Note: the PDK is modified. The flow below ran on ASAP7 with modified .lib files, in which the cells' delays, pin capacitances and power were randomly rescaled. The results are therefore not those of the original ASAP7. The other PDK files (.lef, .gds, wire RC) are unchanged.

**config.mk**
```make
export PLATFORM = asap7
export DESIGN_NAME = mem_responder
export DESIGN_NICKNAME = d
export VERILOG_FILES = /design/src/rtl/mem_responder.sv
export SDC_FILE = /design/constraint.sdc
export NUM_CORES = 1
export LEC_CHECK = 0
export BC_NLDM_LIB_FILES = /design/modified/asap7sc7p5t_AO_RVT_FF_nldm_211120.lib /design/modified/asap7sc7p5t_INVBUF_RVT_FF_nldm_220122.lib /design/modified/asap7sc7p5t_OA_RVT_FF_nldm_211120.lib /design/modified/asap7sc7p5t_SIMPLE_RVT_FF_nldm_211120.lib /design/modified/asap7sc7p5t_SEQ_RVT_FF_nldm_220123.lib
export BUFFER_PORTS_ARGS = -buffer_cell BUFx3_ASAP7_75t_R
export CAP_MARGIN = 40
export CORE_MARGIN = 2
export CORE_UTILIZATION = 45
export CORNER = BC
export DETAILED_ROUTE_END_ITERATION = 8
export GPL_TIMING_DRIVEN = 1
export PLACE_DENSITY_LB_ADDON = 0.08
export SYNTH_ARGS = -nofsm -noshare
export SYNTH_HDL_FRONTEND = slang
export SYNTH_SLANG_ARGS = --single-unit
```
**constraint.sdc**
```tcl
# times in ps, capacitances in fF
create_clock -name clk -period 340 [get_ports clk]
set_input_delay 68 -clock clk [delete_from_list [all_inputs] [get_ports clk]]
set_output_delay 68 -clock clk [all_outputs]
set_load 10 [all_outputs]
```
**src/rtl/mem_responder.sv**
```systemverilog
// Memory-side responder: accepts one load/store at a time, inserts WAIT wait
// states, drives a single-port synchronous SRAM and returns formatted read data.
module mem_responder #(
  parameter int ADDR_W    = 32,
  parameter int MEM_WORDS = 1024,
  parameter int WAIT      = 2,
  localparam int AW       = $clog2(MEM_WORDS)
) (
  input  logic              clk,
  input  logic              rst,
  input  logic              req_valid,
  input  logic              req_we,
  input  logic [1:0]        req_size,
  input  logic              req_unsigned,
  input  logic [ADDR_W-1:0] req_addr,
  input  logic [31:0]       req_wdata,
  output logic              rsp_valid,
  output logic [31:0]       rsp_rdata,
  output logic              rsp_err,
  output logic              stall,
  output logic              mem_cs,
  output logic              mem_we,
  output logic [3:0]        mem_be,
  output logic [AW-1:0]     mem_addr,
  output logic [31:0]       mem_wdata,
  input  logic [31:0]       mem_rdata
);

  localparam logic [3:0] WAIT_CNT = 4'(WAIT);

  typedef enum logic [1:0] {
    ST_IDLE,
    ST_WAIT,
    ST_ACCESS,
    ST_CAPTURE
  } state_e;

  state_e        state_q, state_d;
  logic [3:0]    cnt_q, cnt_d;
  logic          we_q, we_d;
  logic [1:0]    size_q, size_d;
  logic          uns_q, uns_d;
  logic [1:0]    lane_q, lane_d;
  logic [AW-1:0] widx_q, widx_d;
  logic [31:0]   wdata_q, wdata_d;
  logic          rsp_valid_q, rsp_valid_d;
  logic          rsp_err_q, rsp_err_d;
  logic [31:0]   rsp_rdata_q, rsp_rdata_d;

  logic          req_err;
  logic [31:0]   shifted;
  logic [31:0]   fmt_rdata;
  logic [3:0]    be;
  logic [31:0]   rep_wdata;

  // Any address bit above the SRAM's byte range makes the access out of range.
  assign req_err = (req_size == 2'b11) ||
                   ((req_size == 2'b01) && req_addr[0]) ||
                   ((req_size == 2'b10) && (req_addr[1:0] != 2'b00)) ||
                   ((req_addr >> (AW + 2)) != '0);

  always_ff @(posedge clk or posedge rst) begin
    if (rst) begin
      state_q     <= ST_IDLE;
      cnt_q       <= '0;
      we_q        <= 1'b0;
      size_q      <= '0;
      uns_q       <= 1'b0;
      lane_q      <= '0;
      widx_q      <= '0;
      wdata_q     <= '0;
      rsp_valid_q <= 1'b0;
      rsp_err_q   <= 1'b0;
      rsp_rdata_q <= '0;
    end else begin
      state_q     <= state_d;
      cnt_q       <= cnt_d;
      we_q        <= we_d;
      size_q      <= size_d;
      uns_q       <= uns_d;
      lane_q      <= lane_d;
      widx_q      <= widx_d;
      wdata_q     <= wdata_d;
      rsp_valid_q <= rsp_valid_d;
      rsp_err_q   <= rsp_err_d;
      rsp_rdata_q <= rsp_rdata_d;
    end
  end

  always_comb begin
    state_d     = state_q;
    cnt_d       = cnt_q;
    we_d        = we_q;
    size_d      = size_q;
    uns_d       = uns_q;
    lane_d      = lane_q;
    widx_d      = widx_q;
    wdata_d     = wdata_q;
    rsp_valid_d = 1'b0;
    rsp_err_d   = 1'b0;
    rsp_rdata_d = rsp_rdata_q;
    case (state_q)
      ST_IDLE: begin
        if (req_valid) begin
          we_d    = req_we;
          size_d  = req_size;
          uns_d   = req_unsigned;
          lane_d  = req_addr[1:0];
          widx_d  = req_addr[AW+1:2];
          wdata_d = req_wdata;
          if (req_err) begin
            rsp_valid_d = 1'b1;
            rsp_err_d   = 1'b1;
            rsp_rdata_d = '0;
          end else if (WAIT == 0) begin
            state_d = ST_ACCESS;
          end else begin
            state_d = ST_WAIT;
            cnt_d   = WAIT_CNT;
          end
        end
      end
      ST_WAIT: begin
        cnt_d = cnt_q - 4'd1;
        if (cnt_q == 4'd1) state_d = ST_ACCESS;
      end
      ST_ACCESS: state_d = ST_CAPTURE;
      ST_CAPTURE: begin
        state_d     = ST_IDLE;
        rsp_valid_d = 1'b1;
        rsp_rdata_d = we_q ? 32'd0 : fmt_rdata;
      end
      default: state_d = ST_IDLE;
    endcase
  end

  // Right-align the addressed lane; halves are always on an even lane here.
  always_comb begin
    shifted = mem_rdata >> {lane_q, 3'b000};
    case (size_q)
      2'b00:   fmt_rdata = uns_q ? {24'd0, shifted[7:0]} : {{24{shifted[7]}}, shifted[7:0]};
      2'b01:   fmt_rdata = uns_q ? {16'd0, shifted[15:0]} : {{16{shifted[15]}}, shifted[15:0]};
      default: fmt_rdata = mem_rdata;
    endcase
  end

  always_comb begin
    case (size_q)
      2'b00: begin
        be        = 4'b0001 << lane_q;
        rep_wdata = {4{wdata_q[7:0]}};
      end
      2'b01: begin
        be        = lane_q[1] ? 4'b1100 : 4'b0011;
        rep_wdata = {2{wdata_q[15:0]}};
      end
      default: begin
        be        = 4'b1111;
        rep_wdata = wdata_q;
      end
    endcase
  end

  assign stall     = (state_q != ST_IDLE);
  assign mem_cs    = (state_q == ST_ACCESS);
  assign mem_we    = mem_cs & we_q;
  assign mem_be    = mem_cs ? be : 4'b0000;
  assign mem_addr  = mem_cs ? widx_q : '0;
  assign mem_wdata = mem_cs ? rep_wdata : 32'd0;
  assign rsp_valid = rsp_valid_q;
  assign rsp_err   = rsp_err_q;
  assign rsp_rdata = rsp_rdata_q;

endmodule
```
**asap7_excerpts/config.mk**
```make
# From asap7/config.mk (excerpt)
# The design's config.mk overrides what is set with ?=.
export DONT_USE_CELLS          = *x1p*_ASAP7* *xp*_ASAP7*
export DONT_USE_CELLS          += SDF* ICG*
export MIN_ROUTING_LAYER       ?= M2
export MIN_CLK_ROUTING_LAYER   ?= M4
export MAX_ROUTING_LAYER       ?= M7
```
**asap7_excerpts/tech.lef**
```lef
# From asap7/lef/asap7_tech_1x_201209.lef (excerpt)
LAYER M1
  TYPE ROUTING ;
  DIRECTION VERTICAL ;
  PITCH 0.036 ;
  WIDTH 0.018 ;
END M1
LAYER M2
  TYPE ROUTING ;
  DIRECTION HORIZONTAL ;
  WIDTH 0.018 ;
  PITCH 0.045 0.036 ;
END M2
LAYER M3
  TYPE ROUTING ;
  DIRECTION VERTICAL ;
  PITCH 0.036 ;
  WIDTH 0.018 ;
END M3
LAYER M4
  TYPE ROUTING ;
  DIRECTION HORIZONTAL ;
  PITCH 0.048 ;
  WIDTH 0.024 ;
END M4
LAYER M5
  TYPE ROUTING ;
  DIRECTION VERTICAL ;
  PITCH 0.048 ;
  WIDTH 0.024 ;
END M5
LAYER M6
  TYPE ROUTING ;
  DIRECTION HORIZONTAL ;
  PITCH 0.064 ;
  WIDTH 0.032 ;
END M6
LAYER M7
  TYPE ROUTING ;
  DIRECTION VERTICAL ;
  PITCH 0.064 ;
  WIDTH 0.032 ;
  TYPE ROUTING ;
  DIRECTION VERTICAL ;
END M7
# From asap7/lef/asap7sc7p5t_28_R_1x_220121a.lef (excerpt)
SITE asap7sc7p5t
  CLASS CORE ;
  SIZE 0.054 BY 0.270 ;
END asap7sc7p5t
```
**asap7_excerpts/setRC.tcl**
```tcl
# From asap7/setRC.tcl (excerpt)
# Resistance in kohm and capacitance in fF, per um of wire. Final timing uses extracted values instead.
set_layer_rc -layer M2 -resistance 4.62311E-02 -capacitance 1.84542E-01
set_layer_rc -layer M3 -resistance 3.63251E-02 -capacitance 1.53955E-01
set_layer_rc -layer M4 -resistance 2.03083E-02 -capacitance 1.89434E-01
set_layer_rc -layer M5 -resistance 1.93005E-02 -capacitance 1.71593E-01
set_layer_rc -layer M6 -resistance 1.18619E-02 -capacitance 1.76146E-01
set_layer_rc -layer M7 -resistance 1.25311E-02 -capacitance 1.47030E-01
set_wire_rc -signal -resistance 3.23151E-02 -capacitance 1.73323E-01
set_wire_rc -clock -resistance 5.13971E-02 -capacitance 1.44549E-01
```
**asap7_excerpts/modified/cells.lib**
```liberty
/* modified .lib: these are not the original PDK's values */
/* An excerpt, not the whole library; the values are the modified ones that the flow read. It holds,
   for a selection of cell families, the type with the most total area after synthesis of the first
   run. It also covers part of the worst setup path after layout of the first run. Delay tables are
   given for some arcs of that path, cut to the rows and columns near its slews and loads. Of an
   arc's conditions, only those that set its delay on the path are kept. The other tables are
   samples, cut to their first index points. All files have the units and conditions of the first.
   Everything else is left out. */
/* /design/modified/asap7sc7p5t_AO_RVT_FF_nldm_211120.lib (modified) */
library (asap7sc7p5t_AO_RVT_FF_nldm_211120) {
  delay_model : table_lookup;
  capacitive_load_unit (1,ff);
  leakage_power_unit : "1pW";
  time_unit : "1ps";
  voltage_unit : "1V";
  nom_voltage : 0.77;
  lu_table_template (delay_template_7x7_x1) {
    variable_1 : input_net_transition;
    variable_2 : total_output_net_capacitance;
  }
  cell (AO221x1_ASAP7_75t_R) {
    area : 0.1458;
    leakage_power () {
      value : 141.294;
    }
    pin (Y) {
      direction : output;
      function : "(A1 * A2) + (B1 * B2) + (C)";
    }
    pin (A1) {
      direction : input;
      capacitance : 0.671229;
    }
    pin (A2) {
      direction : input;
      capacitance : 0.627471;
    }
    pin (B1) {
      direction : input;
      capacitance : 0.730157;
    }
    pin (B2) {
      direction : input;
      capacitance : 0.68811;
    }
    pin (C) {
      direction : input;
      capacitance : 0.684047;
    }
  }
  cell (AOI211x1_ASAP7_75t_R) {
    area : 0.17496;
    pin (Y) {
      direction : output;
      function : "(!A1 * !B * !C) + (!A2 * !B * !C)";
      timing () {
        related_pin : "B";
        timing_sense : negative_unate;
        timing_type : combinational;
        when : "(!A1 * A2 * !C)";
        cell_rise (delay_template_7x7_x1) {
          index_1 ("10, 20, 40");
          index_2 ("0.72, 1.44, 2.88");
          values ( \
            "18.0345, 22.8712, 32.3716", \
            "21.2561, 26.6922, 36.4002", \
            "25.8599, 32.3167, 43.6567" \
          );
        }
      }
    }
    pin (A1) {
      direction : input;
      capacitance : 1.17219;
    }
    pin (A2) {
      direction : input;
      capacitance : 1.27616;
    }
    pin (B) {
      direction : input;
      capacitance : 1.24809;
    }
    pin (C) {
      direction : input;
      capacitance : 1.35639;
    }
  }
}
/* /design/modified/asap7sc7p5t_INVBUF_RVT_FF_nldm_220122.lib (modified) */
library (asap7sc7p5t_INVBUF_RVT_FF_nldm_211120) {
  lu_table_template (delay_template_7x7_x1) {
    variable_1 : input_net_transition;
    variable_2 : total_output_net_capacitance;
  }
  cell (BUFx2_ASAP7_75t_R) {
    area : 0.0729;
    leakage_power () {
      value : 135.687;
    }
    pin (Y) {
      direction : output;
      function : "A";
    }
    pin (A) {
      direction : input;
      capacitance : 0.698221;
    }
  }
  cell (BUFx3_ASAP7_75t_R) {
    area : 0.08748;
    pin (Y) {
      direction : output;
      function : "A";
      timing () {
        related_pin : "A";
        timing_sense : positive_unate;
        timing_type : combinational;
        cell_rise (delay_template_7x7_x1) {
          index_1 ("10, 20, 40");
          index_2 ("5.76, 11.52, 23.04");
          values ( \
            "23.1404, 30.0927, 43.5647", \
            "26.7167, 33.6126, 47.0891", \
            "31.5193, 38.5361, 51.9529" \
          );
        }
        cell_fall (delay_template_7x7_x1) {
          index_1 ("20, 40, 80, 160");
          index_2 ("5.76, 11.52");
          values ( \
            "27.7668, 34.071", \
            "34.0975, 40.5258", \
            "42.9615, 49.5405", \
            "55.2122, 62.1524" \
          );
        }
      }
    }
    pin (A) {
      direction : input;
      capacitance : 0.839151;
    }
  }
  cell (INVx1_ASAP7_75t_R) {
    area : 0.04374;
    leakage_power () {
      value : 45.0104;
    }
    pin (Y) {
      direction : output;
      function : "!A";
      timing () {
        related_pin : "A";
        timing_sense : negative_unate;
        timing_type : combinational;
        cell_rise (delay_template_7x7_x1) {
          index_1 ("5, 10, 20");
          index_2 ("0.72, 1.44");
          values ( \
            "6.07471, 8.38454", \
            "7.80342, 10.3514", \
            "10.2499, 13.6344" \
          );
        }
      }
    }
    pin (A) {
      direction : input;
      capacitance : 0.69739;
    }
  }
}
/* /design/modified/asap7sc7p5t_OA_RVT_FF_nldm_211120.lib (modified) */
library (asap7sc7p5t_OA_RVT_FF_nldm_211120) {
  lu_table_template (delay_template_7x7_x1) {
    variable_1 : input_net_transition;
    variable_2 : total_output_net_capacitance;
  }
  power_lut_template (power_template_7x7_x1) {
    variable_1 : input_transition_time;
    variable_2 : total_output_net_capacitance;
  }
  cell (OA211x2_ASAP7_75t_R) {
    area : 0.11664;
    pin (Y) {
      direction : output;
      function : "(A1 * B * C) + (A2 * B * C)";
      timing () {
        related_pin : "B";
        timing_sense : positive_unate;
        timing_type : combinational;
        when : "(A1 * A2 * C)";
        cell_fall (delay_template_7x7_x1) {
          index_1 ("20, 40, 80");
          index_2 ("1.44, 2.88, 5.76");
          values ( \
            "56.9305, 62.3444, 70.9649", \
            "70.0155, 75.3686, 83.9788", \
            "91.5242, 97.2906, 106.322" \
          );
        }
      }
    }
    pin (A1) {
      direction : input;
      capacitance : 0.654811;
    }
    pin (A2) {
      direction : input;
      capacitance : 0.690207;
    }
    pin (B) {
      direction : input;
      capacitance : 0.528791;
    }
    pin (C) {
      direction : input;
      capacitance : 0.541186;
    }
  }
  cell (OA21x2_ASAP7_75t_R) {
    area : 0.10206;
    leakage_power () {
      value : 273.488;
    }
    pin (Y) {
      direction : output;
      function : "(A1 * B) + (A2 * B)";
      internal_power () {
        related_pin : "B";
        when : "(!A1 * A2)";
        rise_power (power_template_7x7_x1) {
          index_1 ("5, 10, 20");
          index_2 ("1.44, 2.88, 5.76");
          values ( \
            "0.183513, 0.192006, 0.201469", \
            "0.178526, 0.186455, 0.196422", \
            "0.174507, 0.180181, 0.183676" \
          );
        }
      }
    }
    pin (A1) {
      direction : input;
      capacitance : 0.748212;
    }
    pin (A2) {
      direction : input;
      capacitance : 0.784673;
    }
    pin (B) {
      direction : input;
      capacitance : 0.769948;
    }
  }
}
/* /design/modified/asap7sc7p5t_SIMPLE_RVT_FF_nldm_211120.lib (modified) */
library (asap7sc7p5t_SIMPLE_RVT_FF_nldm_250407) {
  lu_table_template (delay_template_7x7) {
    variable_1 : input_net_transition;
    variable_2 : total_output_net_capacitance;
  }
  power_lut_template (power_template_7x7) {
    variable_1 : input_transition_time;
    variable_2 : total_output_net_capacitance;
  }
  cell (AND2x2_ASAP7_75t_R) {
    area : 0.08748;
    cell_leakage_power : 269.599;
    leakage_power () {
      value : 269.599;
    }
    pin (Y) {
      direction : output;
      function : "(A * B)";
      timing () {
        related_pin : "A";
        timing_sense : positive_unate;
        timing_type : combinational;
        cell_rise (delay_template_7x7) {
          index_1 ("5, 10, 20");
          index_2 ("1.44, 2.88, 5.76");
          values ( \
            "23.1625, 27.1286, 33.9702", \
            "24.7085, 28.6708, 35.5034", \
            "27.4677, 31.451, 38.3038" \
          );
        }
      }
    }
    pin (A) {
      direction : input;
      capacitance : 0.695598;
    }
    pin (B) {
      direction : input;
      capacitance : 0.709724;
    }
  }
  cell (NAND2x1_ASAP7_75t_R) {
    area : 0.08748;
    cell_leakage_power : 193.51;
    leakage_power () {
      value : 193.51;
    }
    pin (Y) {
      direction : output;
      function : "(!A) + (!B)";
      timing () {
        related_pin : "A";
        timing_sense : negative_unate;
        timing_type : combinational;
        cell_rise (delay_template_7x7) {
          index_1 ("5, 10, 20");
          index_2 ("0.72, 1.44, 2.88");
          values ( \
            "14.1915, 17.8557, 24.9782", \
            "17.191, 20.877, 28.048", \
            "22.4986, 26.8843, 34.3381" \
          );
        }
      }
      internal_power () {
        related_pin : "B";
        rise_power (power_template_7x7) {
          index_1 ("5, 10");
          index_2 ("0.72, 1.44, 2.88");
          values ( \
            "0.240863, 0.263341, 0.283908", \
            "0.219681, 0.239183, 0.261867" \
          );
        }
      }
    }
    pin (A) {
      direction : input;
      capacitance : 1.15451;
    }
    pin (B) {
      direction : input;
      capacitance : 1.15619;
    }
  }
  cell (NOR2x1_ASAP7_75t_R) {
    area : 0.08748;
    cell_leakage_power : 61.011;
    leakage_power () {
      value : 61.011;
    }
    pin (Y) {
      direction : output;
      function : "(!A * !B)";
      timing () {
        related_pin : "A";
        timing_sense : negative_unate;
        timing_type : combinational;
        cell_rise (delay_template_7x7) {
          index_1 ("5, 10, 20");
          index_2 ("0.72, 1.44");
          values ( \
            "8.92376, 11.4083", \
            "10.5267, 13.0905", \
            "12.5917, 15.6485" \
          );
        }
      }
    }
    pin (A) {
      direction : input;
      capacitance : 1.14391;
    }
    pin (B) {
      direction : input;
      capacitance : 1.1594;
    }
  }
  cell (OR2x2_ASAP7_75t_R) {
    area : 0.08748;
    cell_leakage_power : 146.315;
    leakage_power () {
      value : 146.315;
    }
    pin (Y) {
      direction : output;
      function : "(A) + (B)";
      timing () {
        related_pin : "A";
        timing_sense : positive_unate;
        timing_type : combinational;
        cell_rise (delay_template_7x7) {
          index_1 ("5, 10, 20");
          index_2 ("1.44, 2.88");
          values ( \
            "18.7116, 21.7971", \
            "20.7562, 23.8336", \
            "24.6095, 27.6869" \
          );
        }
      }
    }
    pin (A) {
      direction : input;
      capacitance : 0.711908;
    }
    pin (B) {
      direction : input;
      capacitance : 0.709332;
    }
  }
  cell (TIEHIx1_ASAP7_75t_R) {
    area : 0.04374;
    cell_leakage_power : 1.38375;
    leakage_power () {
      value : 1.38375;
    }
    pin (H) {
      direction : output;
      function : "1";
    }
  }
  cell (XNOR2x2_ASAP7_75t_R) {
    area : 0.16038;
    cell_leakage_power : 253.159;
    leakage_power () {
      value : 253.159;
    }
    pin (Y) {
      direction : output;
      function : "(A * B) + (!A * !B)";
      timing () {
        related_pin : "A";
        timing_sense : non_unate;
        timing_type : combinational;
        cell_rise (delay_template_7x7) {
          index_1 ("5, 10, 20");
          index_2 ("1.44, 2.88");
          values ( \
            "42.0927, 46.6955", \
            "44.4381, 49.0519", \
            "48.5432, 53.1511" \
          );
        }
      }
    }
    pin (A) {
      direction : input;
      capacitance : 1.14717;
    }
    pin (B) {
      direction : input;
      capacitance : 1.0752;
    }
  }
}
/* /design/modified/asap7sc7p5t_SEQ_RVT_FF_nldm_220123.lib (modified) */
library (asap7sc7p5t_SEQ_RVT_FF_nldm_220123) {
  lu_table_template (delay_template_7x7) {
    variable_1 : input_net_transition;
    variable_2 : total_output_net_capacitance;
  }
  power_lut_template (passive_power_template_7x1) {
    variable_1 : input_transition_time;
  }
  cell (DFFASRHQNx1_ASAP7_75t_R) {
    area : 0.37908;
    leakage_power () {
      value : 282.193;
    }
    pin (QN) {
      direction : output;
      function : "IQN";
      timing () {
        related_pin : "CLK";
        timing_sense : non_unate;
        timing_type : rising_edge;
        cell_fall (delay_template_7x7) {
          index_1 ("20, 40");
          index_2 ("1.44, 2.88");
          values ( \
            "85.9659, 98.1103", \
            "93.9277, 106.054" \
          );
        }
      }
    }
    pin (CLK) {
      direction : input;
      capacitance : 0.689318;
      internal_power () {
        when : "(!D * !RESETN * !SETN * !QN)";
        rise_power (passive_power_template_7x1) {
          index_1 ("5, 10");
          values ( \
            "0.18732, 0.18461" \
          );
        }
      }
    }
    pin (D) {
      direction : input;
      capacitance : 0.854098;
    }
    pin (RESETN) {
      direction : input;
      capacitance : 1.09999;
    }
    pin (SETN) {
      direction : input;
      capacitance : 1.59531;
    }
    ff (IQN,IQNN) {
      clear : "!SETN";
      clocked_on : "CLK";
      next_state : "!D";
      preset : "!RESETN";
    }
  }
}
```
(results with the modified .lib)
* Yosys cells after proc, flatten, opt, wreduce, memory -nomap -nowiden *
Cells that the tools add are included.

storage, ports and cells
  logic and storage cells = 67
  output and inout port bits = 83
  bits of input ports = 103
  latch bits = 0
  ROM bits = 0
  register bits after elaboration = 88
  memories kept = 0
  RAM bits = 0

operators by class
  multiplexer cells = 24
  reductions and logical operators = 16
  order comparisons = 0
  add/sub/neg operators = 1
  equal/unequal tests = 12
  multiply operators = 0
  bitwise logic cells = 1
  shifts and indexed selects = 2
  divide/modulo/power cells = 0

operators by type and width
  cell                   number
  $mux W32               6
  $pmux W32 S2           3
  $reduce_bool A32 Y1    1
  $shr A32 B5 Y16        1
  $mux W4                4
  $pmux W4 S2            2
  $mux W10               1
  $reduce_and A3 Y1      3
  $eq A2 B2 Y1 const B   4
  $ne A2 B2 Y1 const B   4
  $pmux W2 S4            1
  $reduce_bool A2 Y1     4
  $eq A2 B1 Y1 const B   3
  $mux W2                3
  $eq A4 B1 Y1 const B   1
  $logic_not A2 Y1       2
  $shl A1 B2 Y4 const A  1
  $sub A4 B1 Y4 const B  1
  $logic_or A1 B1 Y1     3
  $mux W1                3
  $logic_and A1 B1 Y1    2
  $pmux W1 S2            1
  $reduce_and A2 Y1      1
  $and A1 B1 Y1          1

* Longest topological paths before layout *
Gate-level depths: netlist of the first run.

  depth in word-level cells = 8
  depth in mapped cells = 7
  depth with buffers taken out = 5

* Worst setup path after synthesis of the first run *
OpenSTA, ideal clock, no wires.

  path kind = flip-flop to output port
  start point = reg state_q[0]
  end point = out mem_wdata[18]
  slack = -77.9 ps
  buffers on the path = 2
  arrival time = 349.9 ps
  required time = 272.0 ps
  stages on the path, launching flop included = 6
  path through = DFFASRHQNx1 > BUFx2 > NAND2x1 > INVx1 > BUFx2 > OA211x2

between the ends
  word-level cells in the longest chain between the ends = 2

RTL lines
  element                   line  source
  start: declaration        38    state_e state_q, state_d;
  start signal: assignment  76    state_q <= state_d;
  $eq A2 B2 Y1              165   assign mem_cs = (state_q == ST_ACCESS);
  net mem_cs                21    output logic mem_cs,
  $mux W32                  169   assign mem_wdata = mem_cs ? rep_wdata : 32'd0;
  end: declaration          25    output logic [31:0] mem_wdata,

The timed path passes the listed nets, and every way through them passes these cells.

* Worst setup path after layout of the first run *
  start point = reg size_q[1]
  end point = out mem_wdata[26]

between the ends
  word-level cells in the longest chain between the ends = 3
  elaborated cells between the ends (all ways) = 4
  those cells by class = eq/ne (1); mux (2); reduce/logical (1)

RTL lines
  element                                           line  source
  start: declaration                                41    logic [1:0] size_q, size_d;
  start signal: assignment                          79    size_q <= size_d;
  $eq A2 B1 Y1 or $logic_not A2 Y1 (tied branches)  148   case (size_q)
  $pmux W32 S2 *                                    148
  $mux W32 *                                        169

Every way passes the cells marked *; elsewhere a longest branch is shown, timed or not.

* Cells and area after synthesis of the first run, for the excerpt's cell types *
instances and area
  library cell                   number  total area (µm²)
  DFFASRHQNx1                    88      33.359
  OA21x2                         55      5.613
  NAND2x1                        56      4.899
  OA211x2                        30      3.499
  AO221x1                        21      3.062
  BUFx2                          37      2.697
  OR2x2                          28      2.449
  INVx1                          54      2.362
  AND2x2                         24      2.100
  AOI211x1                       8       1.400
  NOR2x1                         15      1.312
  XNOR2x2                        1       0.160
  TIEHIx1                        1       0.044
  types not in the excerpt (15)  99      10.512
  all cells                      517     73.469

* Worst setup path after layout of the first run, arc by arc *
Extracted parasitics: loads include the wires, and delays are computed at the effective capacitance, not at the whole load.

launch
  path kind = flip-flop to output port
  clock arrival at the launching flip-flop = 69.9 ps

arcs
  library cell  pins       edge in and out  input wire delay (ps)  input transition (ps)  fanout  load (fF)  cell delay (ps)
  DFFASRHQNx1   CLK -> QN  rise -> fall     0.0                    30.8                   2       1.96       94.6
  BUFx3         A -> Y     fall -> fall     0.2                    43.0                   5       6.31       35.0
  BUFx3         A -> Y     fall -> fall     0.9                    20.2                   9       8.85       30.6
  OA211x2       B -> Y     fall -> fall     1.4                    25.3                   1       2.29       63.4
  AOI211x1      B -> Y     fall -> rise     0.5                    25.4                   1       1.24       26.6
  BUFx3         A -> Y     rise -> rise     0.3                    39.3                   1       10.29      36.3

at the end point
  arrival time = 360.8 ps
  required time = 272.0 ps
  slack = -88.8 ps

(results with the modified .lib)
==> results.toml, run 1 <==
[run_status]
status = "complete, but fails checks"
violations = "setup timing"

[yosys]
ys_ff_latch = 88
synth_area_leaders = "DFFASRHQNx1, OA21x2, NAND2x1"
synth_top_area_share_pct = 45.41
yosys_warnings = 1
yosysSeqAreaShare_pct = 45.41
synth.avg_cell_area_um2 = 0.1421
syn_inst = 517
ys_types = 28
synth_area_um2 = 73.47
async_flop_share_pct = 100.0
synth.largest_area_cell = "DFFASRHQNx1"
synth_top_flop_cell = "DFFASRHQNx1"

[floorplan]
pin_count = 186
start_util_pct = 46.61
die_h_um = 16.78
die_area_um2 = 281.5
floorplan.rows = 46
core_um2 = 157.6
die_w_um = 16.78

[sta]
fin_skew_ps = 4.946
max-slew-margin-rel_pct = 55.33
fmax_ghz = 2.332
hold_viol = 0
postLayoutSetupSlackWorst_ps = -88.79
worst_pin_slew_ps = 143.0
setup_viol_count_final = 119
fin_crit_sh_pct = 126.1
slew_viol_final = 0
hold_ws_ps = 2.620
rsz0062_at_grt = "true"
timing.final.crit_period_ps = 428.8

[route]
ant_nets = 0
drtIter0Drc = 171
wl_per_cell_um = 2.527
post-route-drc-count = 0
vias = 6764
firstDrtPassIters = 4
drt_wl_total_um = 2418
routed_via_density = 7.068

[critical_path]
reg2reg_to = "rsp_rdata[19]$_DFFE_PP0P_"
worstSetupPathType = "reg2out"
cp-end-kind = "primary output"
path_cells = "BUFx3 > BUFx3 > OA211x2 > AOI211x1 > BUFx3"
max_stage_delay_ps = 95
rr_worst_depth = 8
reg2reg_from = "lane_q[0]$_DFFE_PP0P_"
crit_slowest_cell = "DFFASRHQNx1"
r2r_setup_slack_ps = -45
cp_common_cell = "BUFx3"
crit_path_start_kind = "register"
worst_ep_required_time_ps = 272
worstPathMaxFanout = 9
cp.arrival_ps = 361

[global_routing]
first_global_vias = 6326
grt_max_degree = 35
grt_util_all_layers_pct = 9.903
grt_pass1_wl_um = 3511
gr-total-overflow = 0

[pwr]
vdd_ir_drop_max_uv = 2446
p_leak_uw = 0.1302
powerDensity_mw_per_mm2 = 5905

[clock_tree]
clk_latency_ps = 70
cts_buffer_depth = 2
numClockSinks = 88
path_clk_slew_ps = 31
htree_levels = 3
cts_buffers = 9
cts-root-buf = "BUFx4"
cts_tree = "done"

[placement]
post-dp-hpwl_um = 1729
gp_congestion = 0.5688
dpl_worst_slack_ps = -32.97
io_buffers = 185

[run]
drv_cap = 0

[hold_path]
hold_path.class = "in2async"

[layout]
nNetsFinal = 963
area_growth_syn_to_layout_pct = 52.81
layout-drive-gt1-share_pct = 57.34
num_antenna_cells = 0
-- cell usage after synthesis (all sizes together) (6+ instances only) --
| library cell | n |
|---|---|
| OA21 | 55 |
| AND2 | 25 |
| AO32 | 19 |
| AO221 | 22 |
| AND3 | 12 |
| NOR2 | 15 |
| NAND2 | 56 |
| BUF | 39 |
| DFFASRHQN | 88 |
| OR3 | 9 |
| OR2 | 28 |
| AO21 | 27 |
| AO22 | 15 |
| AOI211 | 8 |
| INV | 55 |
| OR4 | 6 |
| OA211 | 30 |
-- cells in the final DEF, fill, tap and decap left out, types with 4 or more instances in the layout --
| master | count |
|---|---|
| AND2x2 | 19 |
| AND2x4 | 7 |
| AND3x1 | 12 |
| AO21x1 | 26 |
| AO221x1 | 20 |
| AO22x1 | 6 |
| AO22x2 | 9 |
| AO32x1 | 19 |
| AOI211x1 | 8 |
| BUFx12f | 12 |
| BUFx3 | 200 |
| BUFx4 | 10 |
| BUFx4f | 5 |
| BUFx6f | 59 |
| DFFASRHQNx1 | 88 |
| INVx1 | 49 |
| INVx3 | 4 |
| NAND2x1 | 30 |
| NAND2x2 | 26 |
| NOR2x2 | 12 |
| OA211x2 | 30 |
| OA21x2 | 55 |
| OR2x2 | 27 |
| OR3x1 | 9 |
| OR4x1 | 6 |
| TIEHIx1 | 88 |
-- logic make-up after synthesis --
kind of cell    after synthesis  share of synthesized area (%)
compound gates              179                          28.10
simple gates                154                          18.85
buf+inv                      94                          7.363
flops                        88                          45.41
xor+xnor                      1                         0.2183
other cells                   1                        0.05954
-- area by class of cell --
type / count / area, um^2
flip-flops and latches: 88 / 33.36
clock buffers: 9 / 0.9185
multi-input cells: 337 / 38.01
tie cells: 88 / 3.849
fillers: 836 / 45.34
inverters: 55 / 2.668
repair buffers: 280 / 30.15
clock inverters: 7 / 0.5540
repair inverters: 1 / 0.07290
well taps: 92 / 2.683
-- how the worst max path moves through the flow --
| stage | from | end | slack (ps) |
|---|---|---|---|
| floorplan | size_q[0]$_DFFE_PP0P_ | mem_wdata[14] | -56 |
| global placement | lane_q[0]$_DFFE_PP0P_ | rsp_rdata[27]$_DFFE_PP0P_ | -21 |
| detailed placement | lane_q[0]$_DFFE_PP0P_ | rsp_rdata[26]$_DFFE_PP0P_ | -33 |
| CTS | size_q[1]$_DFFE_PP0P_ | mem_wdata[15] | -88 |
| global route | size_q[0]$_DFFE_PP0P_ | mem_wdata[28] | -99 |
| finish | size_q[1]$_DFFE_PP0P_ | mem_wdata[26] | -89 |
-- stage by stage --
step	util, %	cells	cell area [um^2]	setup TNS (ps)	power [uW]
floorplan	-	604	79.02	-1411	345.1
global placement	63.30	899	99.77	-505.7	398.5
detailed placement	63.30	899	99.77	-741.8	400.3
CTS	68.56	943	108.1	-4186	643.6
global route	71.23	957	112.3	-5845	684.3
finish	71.23	957	112.3	-4983	662.9
-- routing by layer --
layer | GRT usage (%) | routed length [um]
M7 | 0 | 0
M6 | 0 | 0
M5 | 4.749 | 176
M4 | 4.411 | 302
M3 | 20.36 | 1198
M2 | 18.92 | 741
-- critical path: cells and delay by family (launching register included) --
kind / cells / cell delay [ps]
AOI/OAI and AO/OA: 2 / 90
buffers and inverters: 3 / 102
DFF: 1 / 95
-- where the power goes --
| part | switching, uW | leakage [uW] | internal (uW) |
|---|---|---|---|
| clock network | 178 | 0.00161 | 48.5 |
| logic | 145 | 0.114 | 103 |
| registers | 20.9 | 0.0147 | 168 |
| total | 344 | 0.130 | 319 |
-- registers in the layout (all words and copies together) (netlist names) --
register and flops:
we_q 1, uns_q 1, cnt_q 4, lane_q 2
state_q 2, wdata_q 32, size_q 2, rsp_err 1
rsp_rdata 32, rsp_valid 1, widx_q 10
-- repair_timing --
action,in CTS,in global routing
setup endpoints to repair,82,121
hold endpoints to repair,32,0
setup buffers,17,8
gates resized for setup,133,55
gates cloned,12,8
pin swaps,60,30
hold buffers,1,0
Power figures use the tool's default switching activity.
==> run 2, diff against run 1 <==
--- a/config.mk
+++ b/config.mk
@@ -5,6 +5,7 @@
 export SDC_FILE = /design/constraint.sdc
 export NUM_CORES = 1
 export LEC_CHECK = 0
+export ABC_AREA = 1
 export BC_NLDM_LIB_FILES = /design/modified/asap7sc7p5t_AO_RVT_FF_nldm_211120.lib /design/modified/asap7sc7p5t_INVBUF_RVT_FF_nldm_220122.lib /design/modified/asap7sc7p5t_OA_RVT_FF_nldm_211120.lib /design/modified/asap7sc7p5t_SIMPLE_RVT_FF_nldm_211120.lib /design/modified/asap7sc7p5t_SEQ_RVT_FF_nldm_220123.lib
 export BUFFER_PORTS_ARGS = -buffer_cell BUFx3_ASAP7_75t_R
 export CAP_MARGIN = 40
@@ -12,6 +13,7 @@
 export CORE_UTILIZATION = 45
 export CORNER = BC
 export DETAILED_ROUTE_END_ITERATION = 8
+export GPL_ROUTABILITY_DRIVEN = 1
 export GPL_TIMING_DRIVEN = 1
 export PLACE_DENSITY_LB_ADDON = 0.08
 export SYNTH_ARGS = -nofsm -noshare
(results with the modified .lib)
==> run 2 against run 1 <==
Net effect:
- the flow still finishes with violations (setup timing)
- register-to-register slack improved by 12 ps
- non-clock buffer count decreased by 10
- worst hold slack improved by 0.57 ps
- maximum frequency increased by 3.9%
- flip-flop and latch count unchanged
- die area increased by 19%
- highest routed layer unchanged
- routed wire length increased by 1.3%
- largest cell class unchanged
- critical endpoint is now mem_wdata[28]
- combinational power increased to 8.8 times the previous value
==> results.toml, run 2 <==
[pwr]
p_leak_uw = 0.1265
p_clk_share_pct = 7.3
p_total_uw = 2934
p_sw_share_pct = 62.29
power_frac_comb_pct = 74.6
power_switching_uw = 1828
powerDensity_mw_per_mm2 = 22580
vdd_ir_drop_max_uv = 4898
intPower_uw = 1106
p_seq_share_pct = 18.1

[clock_tree]
clk_latency_ps = 69
htree_levels = 3
path_clk_slew_ps = 30
cts_buffers = 9
cts-root-buf = "BUFx4"
cts_buffer_depth = 2
numClockSinks = 88
cts_tree = "done"

[sta]
timing.final.crit_period_ps = 412.6
fmax_ghz = 2.424
max-slew-margin-rel_pct = 54.45
slew_viol_final = 0
setup_viol_count_final = 65
fin_skew_ps = 5.092
hold_viol = 0
fin_tns_setup_ps = -3063
postLayoutSetupSlackWorst_ps = -72.59
worst_pin_slew_ps = 145.7
fin_crit_sh_pct = 121.4
rsz0062_at_grt = "true"

[run]
drv_cap = 0

[critical_path]
cp-end-kind = "primary output"
cp.arrival_ps = 345
crit_path_start_kind = "register"
worstSetupPathType = "reg2out"
worst_ep_required_time_ps = 272
r2r_setup_slack_ps = -33
worstPathMaxFanout = 6

[yosys]
yosysSeqAreaShare_pct = 36.25
ys_ff_latch = 88
synth_top_flop_cell = "DFFASRHQNx1"
yosys_warnings = 1
async_flop_share_pct = 100.0
synth_top_area_share_pct = 36.25
yosysMostFrequentCell = "NOR2x1"
synth.avg_cell_area_um2 = 0.1250
synth.largest_area_cell = "DFFASRHQNx1"
syn_inst = 736
synth_area_leaders = "DFFASRHQNx1, NOR2x1, NOR3x1"
ys_types = 27
synth_area_um2 = 92.03
ys_top_cells_by_count = "NOR2x1, INVx1, DFFASRHQNx1"

[placement]
gp_congestion = 0.5704
dpl_worst_slack_ps = -5.657
io_buffers = 185
post-dp-hpwl_um = 1851

[floorplan]
die_h_um = 18.30
start_util_pct = 46.15
pin_count = 186
die_w_um = 18.30
die_area_um2 = 334.9
core_um2 = 199.4
floorplan.rows = 52

[layout]
final_cell_mix = "NOR2x1, BUFx3, INVx1"
mostFrequentLayoutCell = "NOR2x1"
area_growth_syn_to_layout_pct = 41.16
layout-drive-gt1-share_pct = 40.88
nNetsFinal = 1167
num_antenna_cells = 0
nFillCells = 1114

[route]
vias = 7129
wl_m2_um = 818
firstDrtPassIters = 4
drtIter0Drc = 209
wl_per_cell_um = 2.089
routed_via_density = 6.078
post-route-drc-count = 0
dr_wl_m4_um = 268
drt_wl_total_um = 2450
ant_nets = 0
wl_m3_um = 1204

[global_routing]
grt_max_degree = 97
gr-total-overflow = 0
grt_util_all_layers_pct = 8.397
grt_pass1_wl_um = 3604
first_global_vias = 6768

[run_status]
status = "complete, but fails checks"
violations = "setup timing"

[hold_path]
hold_path.class = "in2async"
[run 2: cell types whose count changed after synthesis, moves of 21 or more]
cell     previous run  this run
NOR2x1             15       223
NOR3x1              0        69
INVx1              54       118
NAND2x1            56        20
AO21x1             26        55
OA211x2            30         1
OR2x2              28         0
AO221x1            21         0
[run 2: layer usage]
layer	track usage (%)	share of wire [%]	up-vias
M1	-	-	2830
M2	16.04	33	3791
M3	16.97	49	383
M4	4.430	11	125
M5	3.740	6.4	0
M6	0	0	0
M7	0	0	-
[run 2: through the flow]
step | hold WS [ps] | area [um^2] | util [%] | std cells
floorplan | 73.51 | 97.26 | - | 823
global route | 0.4105 | 129.9 | 65.15 | 1173
global placement | 76.38 | 118.5 | 59.41 | 1120
finish | 3.189 | 129.9 | 65.15 | 1173
detailed placement | 76.88 | 118.5 | 59.41 | 1120
CTS | 2.757 | 125.6 | 62.99 | 1150
[run 2: path summary, 6_finish.rpt]
check / cells after the start / end / from
max: 7 / mem_wdata[28] / size_q[1]$_DFFE_PP0P_
min: 3 / rsp_valid$_DFF_PP0_ / rst
max reg2reg: 12 / rsp_rdata[4]$_DFFE_PP0P_ / size_q[1]$_DFFE_PP0P_
min reg2reg: 1 / cnt_q[2]$_DFFE_PP0P_ / cnt_q[2]$_DFFE_PP0P_
max in group asynchronous: 4 / size_q[1]$_DFFE_PP0P_ / rst
min in group clk: 2 / wdata_q[12]$_DFFE_PP0P_ / req_wdata[12]
[run 2: repair_timing]
| item | in CTS | in global routing |
|---|---|---|
| endpoints found under the setup margin | 64 | 126 |
| pin swaps | 12 | 16 |
| cloned | 2 | 5 |
| hold buffers | 1 | 1 |
| gates resized for setup | 139 | 48 |
| setup buffers | 11 | 18 |
| endpoints found under the hold margin | 22 | 1 |
[run 2: layout make-up]
cell class	count	area, um^2	area share (%)
tie cells	88	3.849	2.963
well taps	104	3.033	2.334
repair buffers	270	30.09	23.16
multi-input cells	478	51.86	39.92
flip-flops and latches	88	33.36	25.68
repair inverters	1	0.07290	0.05612
inverters	128	6.284	4.837
clock buffers	9	0.9185	0.7071
clock inverters	7	0.4374	0.3367
[run 2: logic make-up (layout without fill, tap and decap cells)]
logic type | after synthesis | after routing | synth area share (%)
compound gates | 121 | 121 | 13.28
xor+xnor | 1 | 1 | 0.1743
buf+inv | 169 | 415 | 10.27
flops | 88 | 88 | 36.25
other cells | 1 | 88 | 0.04753
simple gates | 356 | 356 | 39.99
[run 2: critical path, cell delays in order, from the launching register on]
cell	delay [ps]
DFFASRHQNx1	98
INVx2	29
NOR2x2	23
INVx3	18
OA22x2	36
INVx1	8
OA21x2	35
BUFx6f	24
[run 2: power by group through the flow]
stage | clock network [uW] | registers (uW) | logic (uW)
global placement | 0 | 531 | 1950
global route | 228 | 542 | 2280
floorplan | 0 | 536 | 1620
CTS | 216 | 531 | 2070
detailed placement | 0 | 531 | 1960
finish | 213 | 531 | 2190
==> run 3, diff against run 2 <==
--- a/config.mk
+++ b/config.mk
@@ -10,7 +10,7 @@
 export BUFFER_PORTS_ARGS = -buffer_cell BUFx3_ASAP7_75t_R
 export CAP_MARGIN = 40
 export CORE_MARGIN = 2
-export CORE_UTILIZATION = 45
+export CORE_UTILIZATION = 50
 export CORNER = BC
 export DETAILED_ROUTE_END_ITERATION = 8
 export GPL_ROUTABILITY_DRIVEN = 1
(results with the modified .lib)
==> run 3 against run 2 <==
Net effect:
- the run still ends with setup timing unresolved
- final area down 0.90%
- worst hold slack better by 0.95 ps
- cell count down 1.1%
- critical path type unchanged
- critical endpoint is now mem_wdata[29]
- largest cell class unchanged
==> results.toml, run 3 (synthesis results as in run 2) <==
[route]
drtIter0Drc = 186
drt_wl_total_um = 2328
vias = 7087
firstDrtPassIters = 4
post-route-drc-count = 0
routed_via_density = 6.109
wl_per_cell_um = 2.007
ant_nets = 0

[layout]
final_cell_mix = "NOR2x1, BUFx3, INVx1"
nNetsFinal = 1160
mostFrequentLayoutCell = "NOR2x1"
num_antenna_cells = 0
layout-drive-gt1-share_pct = 40.11
nFillCells = 1003
ff_latch_area_um2 = 33.36
fin_area_um2 = 128.7
area_growth_syn_to_layout_pct = 39.89
multi_input_area_um2 = 51.76

[sta]
worst_pin_slew_ps = 140.1
fin_crit_sh_pct = 123.1
rsz0062_at_grt = "true"
timing.final.crit_period_ps = 418.6
slew_viol_final = 0
setup_viol_count_final = 48
fin_skew_ps = 4.287
hold_viol = 0
postLayoutSetupSlackWorst_ps = -78.65
max-slew-margin-rel_pct = 56.21
fmax_ghz = 2.389

[critical_path]
worstSetupPathType = "reg2out"
path_cells = "INVx2 > NOR2x2 > INVx2 > OA22x2 > INVx1 > OA21x2 > BUFx4f"
crit_buf_inv = 4
crit_family = "flip-flops"
crit_path_start_kind = "register"
crit_slowest_cell = "DFFASRHQNx1"
worstPathMaxFanout = 5
cp.arrival_ps = 351
cp_common_cell = "INVx2"
max_stage_delay_ps = 98
worst_ep_required_time_ps = 272
cp-end-kind = "primary output"

[clock_tree]
path_clk_slew_ps = 34
clk_latency_ps = 69
cts_tree = "done"
cts_buffer_depth = 2
cts_buffers = 9
numClockSinks = 88
htree_levels = 3
cts-root-buf = "BUFx4"

[floorplan]
die_h_um = 17.57
die_area_um2 = 308.6
pin_count = 186
floorplan.rows = 49
start_util_pct = 51.53
die_w_um = 17.57
core_um2 = 178.6

[pwr]
powerDensity_mw_per_mm2 = 22500
p_total_uw = 2896
p_leak_uw = 0.1249
vdd_ir_drop_max_uv = 5367

[placement]
place_area_um2 = 117.9
io_buffers = 185
post-dp-hpwl_um = 1821
dpl_worst_slack_ps = 3.134
gp_congestion = 0.5504

[global_routing]
grt.m4_usage_pct = 4.610
grt_util_all_layers_pct = 8.993
grt_pass1_wl_um = 3491
grt-busiest-layer = "M2"
grt_max_degree = 39
m3_usage_pct = 17.61
gr-total-overflow = 0
grtUsagem2_pct = 17.82
first_global_vias = 6756

[run_status]
violations = "setup timing"
status = "complete, but fails checks"

[hold_path]
hold_path.class = "in2reg"

[run]
drv_cap = 0
-- run 3: area by class of cell --
| class | count | area share, % |
|---|---|---|
| well taps | 98 | 2.220 |
| multi-input cells | 478 | 40.20 |
| tie cells | 88 | 2.990 |
| flip-flops and latches | 88 | 25.91 |
| inverters | 128 | 4.813 |
| clock inverters | 7 | 0.5889 |
| repair buffers | 263 | 22.51 |
| repair inverters | 1 | 0.04530 |
| clock buffers | 9 | 0.7135 |
-- run 3: per-layer routing --
layer / routed length, um / vias to the layer above / share of wire (%)
M1: - / 2815 / -
M2: 768 / 3735 / 33
M3: 1115 / 409 / 48
M4: 285 / 126 / 12
M5: 157 / 2 / 6.7
M6: 0 / 0 / 0
M7: 0 / - / 0
-- run 3: path summary, 6_finish.rpt --
kind,endpoint,slack (ps),depth (start not counted),start
max reg2reg,rsp_rdata[3]$_DFFE_PP0P_,0.9,11,size_q[1]$_DFFE_PP0P_
max,mem_wdata[29],-79,7,size_q[1]$_DFFE_PP0P_
min reg2reg,cnt_q[2]$_DFFE_PP0P_,85,1,cnt_q[2]$_DFFE_PP0P_
min in group asynchronous,cnt_q[1]$_DFFE_PP0P_,9,3,rst
min,wdata_q[9]$_DFFE_PP0P_,4,2,req_wdata[9]
max in group asynchronous,wdata_q[26]$_DFFE_PP0P_,222,4,rst
-- run 3: power by group --
part           switching (uW)  internal, uW
combinational            1440           695
clock                     177          48.0
sequential                192           341
total                    1810          1080
-- run 3: per-stage QoR --
stage | utilization, % | TNS [ps] | instances | hold slack (ps)
6_report | 72.08 | -2700 | 1160 | 4.139
5_1_grt | 72.08 | -3383 | 1160 | 0.2450
4_1_cts | 70.06 | -2683 | 1141 | 1.527
3_5_place_dp | 66.02 | 0 | 1113 | 79.13
3_3_place_gp | 66.02 | 0 | 1113 | 79.83
2_1_floorplan | - | -116.7 | 823 | 73.51
-- run 3: what timing repair did --
item | in CTS | in global routing
hold endpoints to repair | 30 | 4
hold buffers | 1 | 4
endpoints found under the setup margin | 51 | 86
setup buffers | 8 | 12
pin swaps | 10 | 17
resized for setup | 139 | 43
cloned | 3 | 4
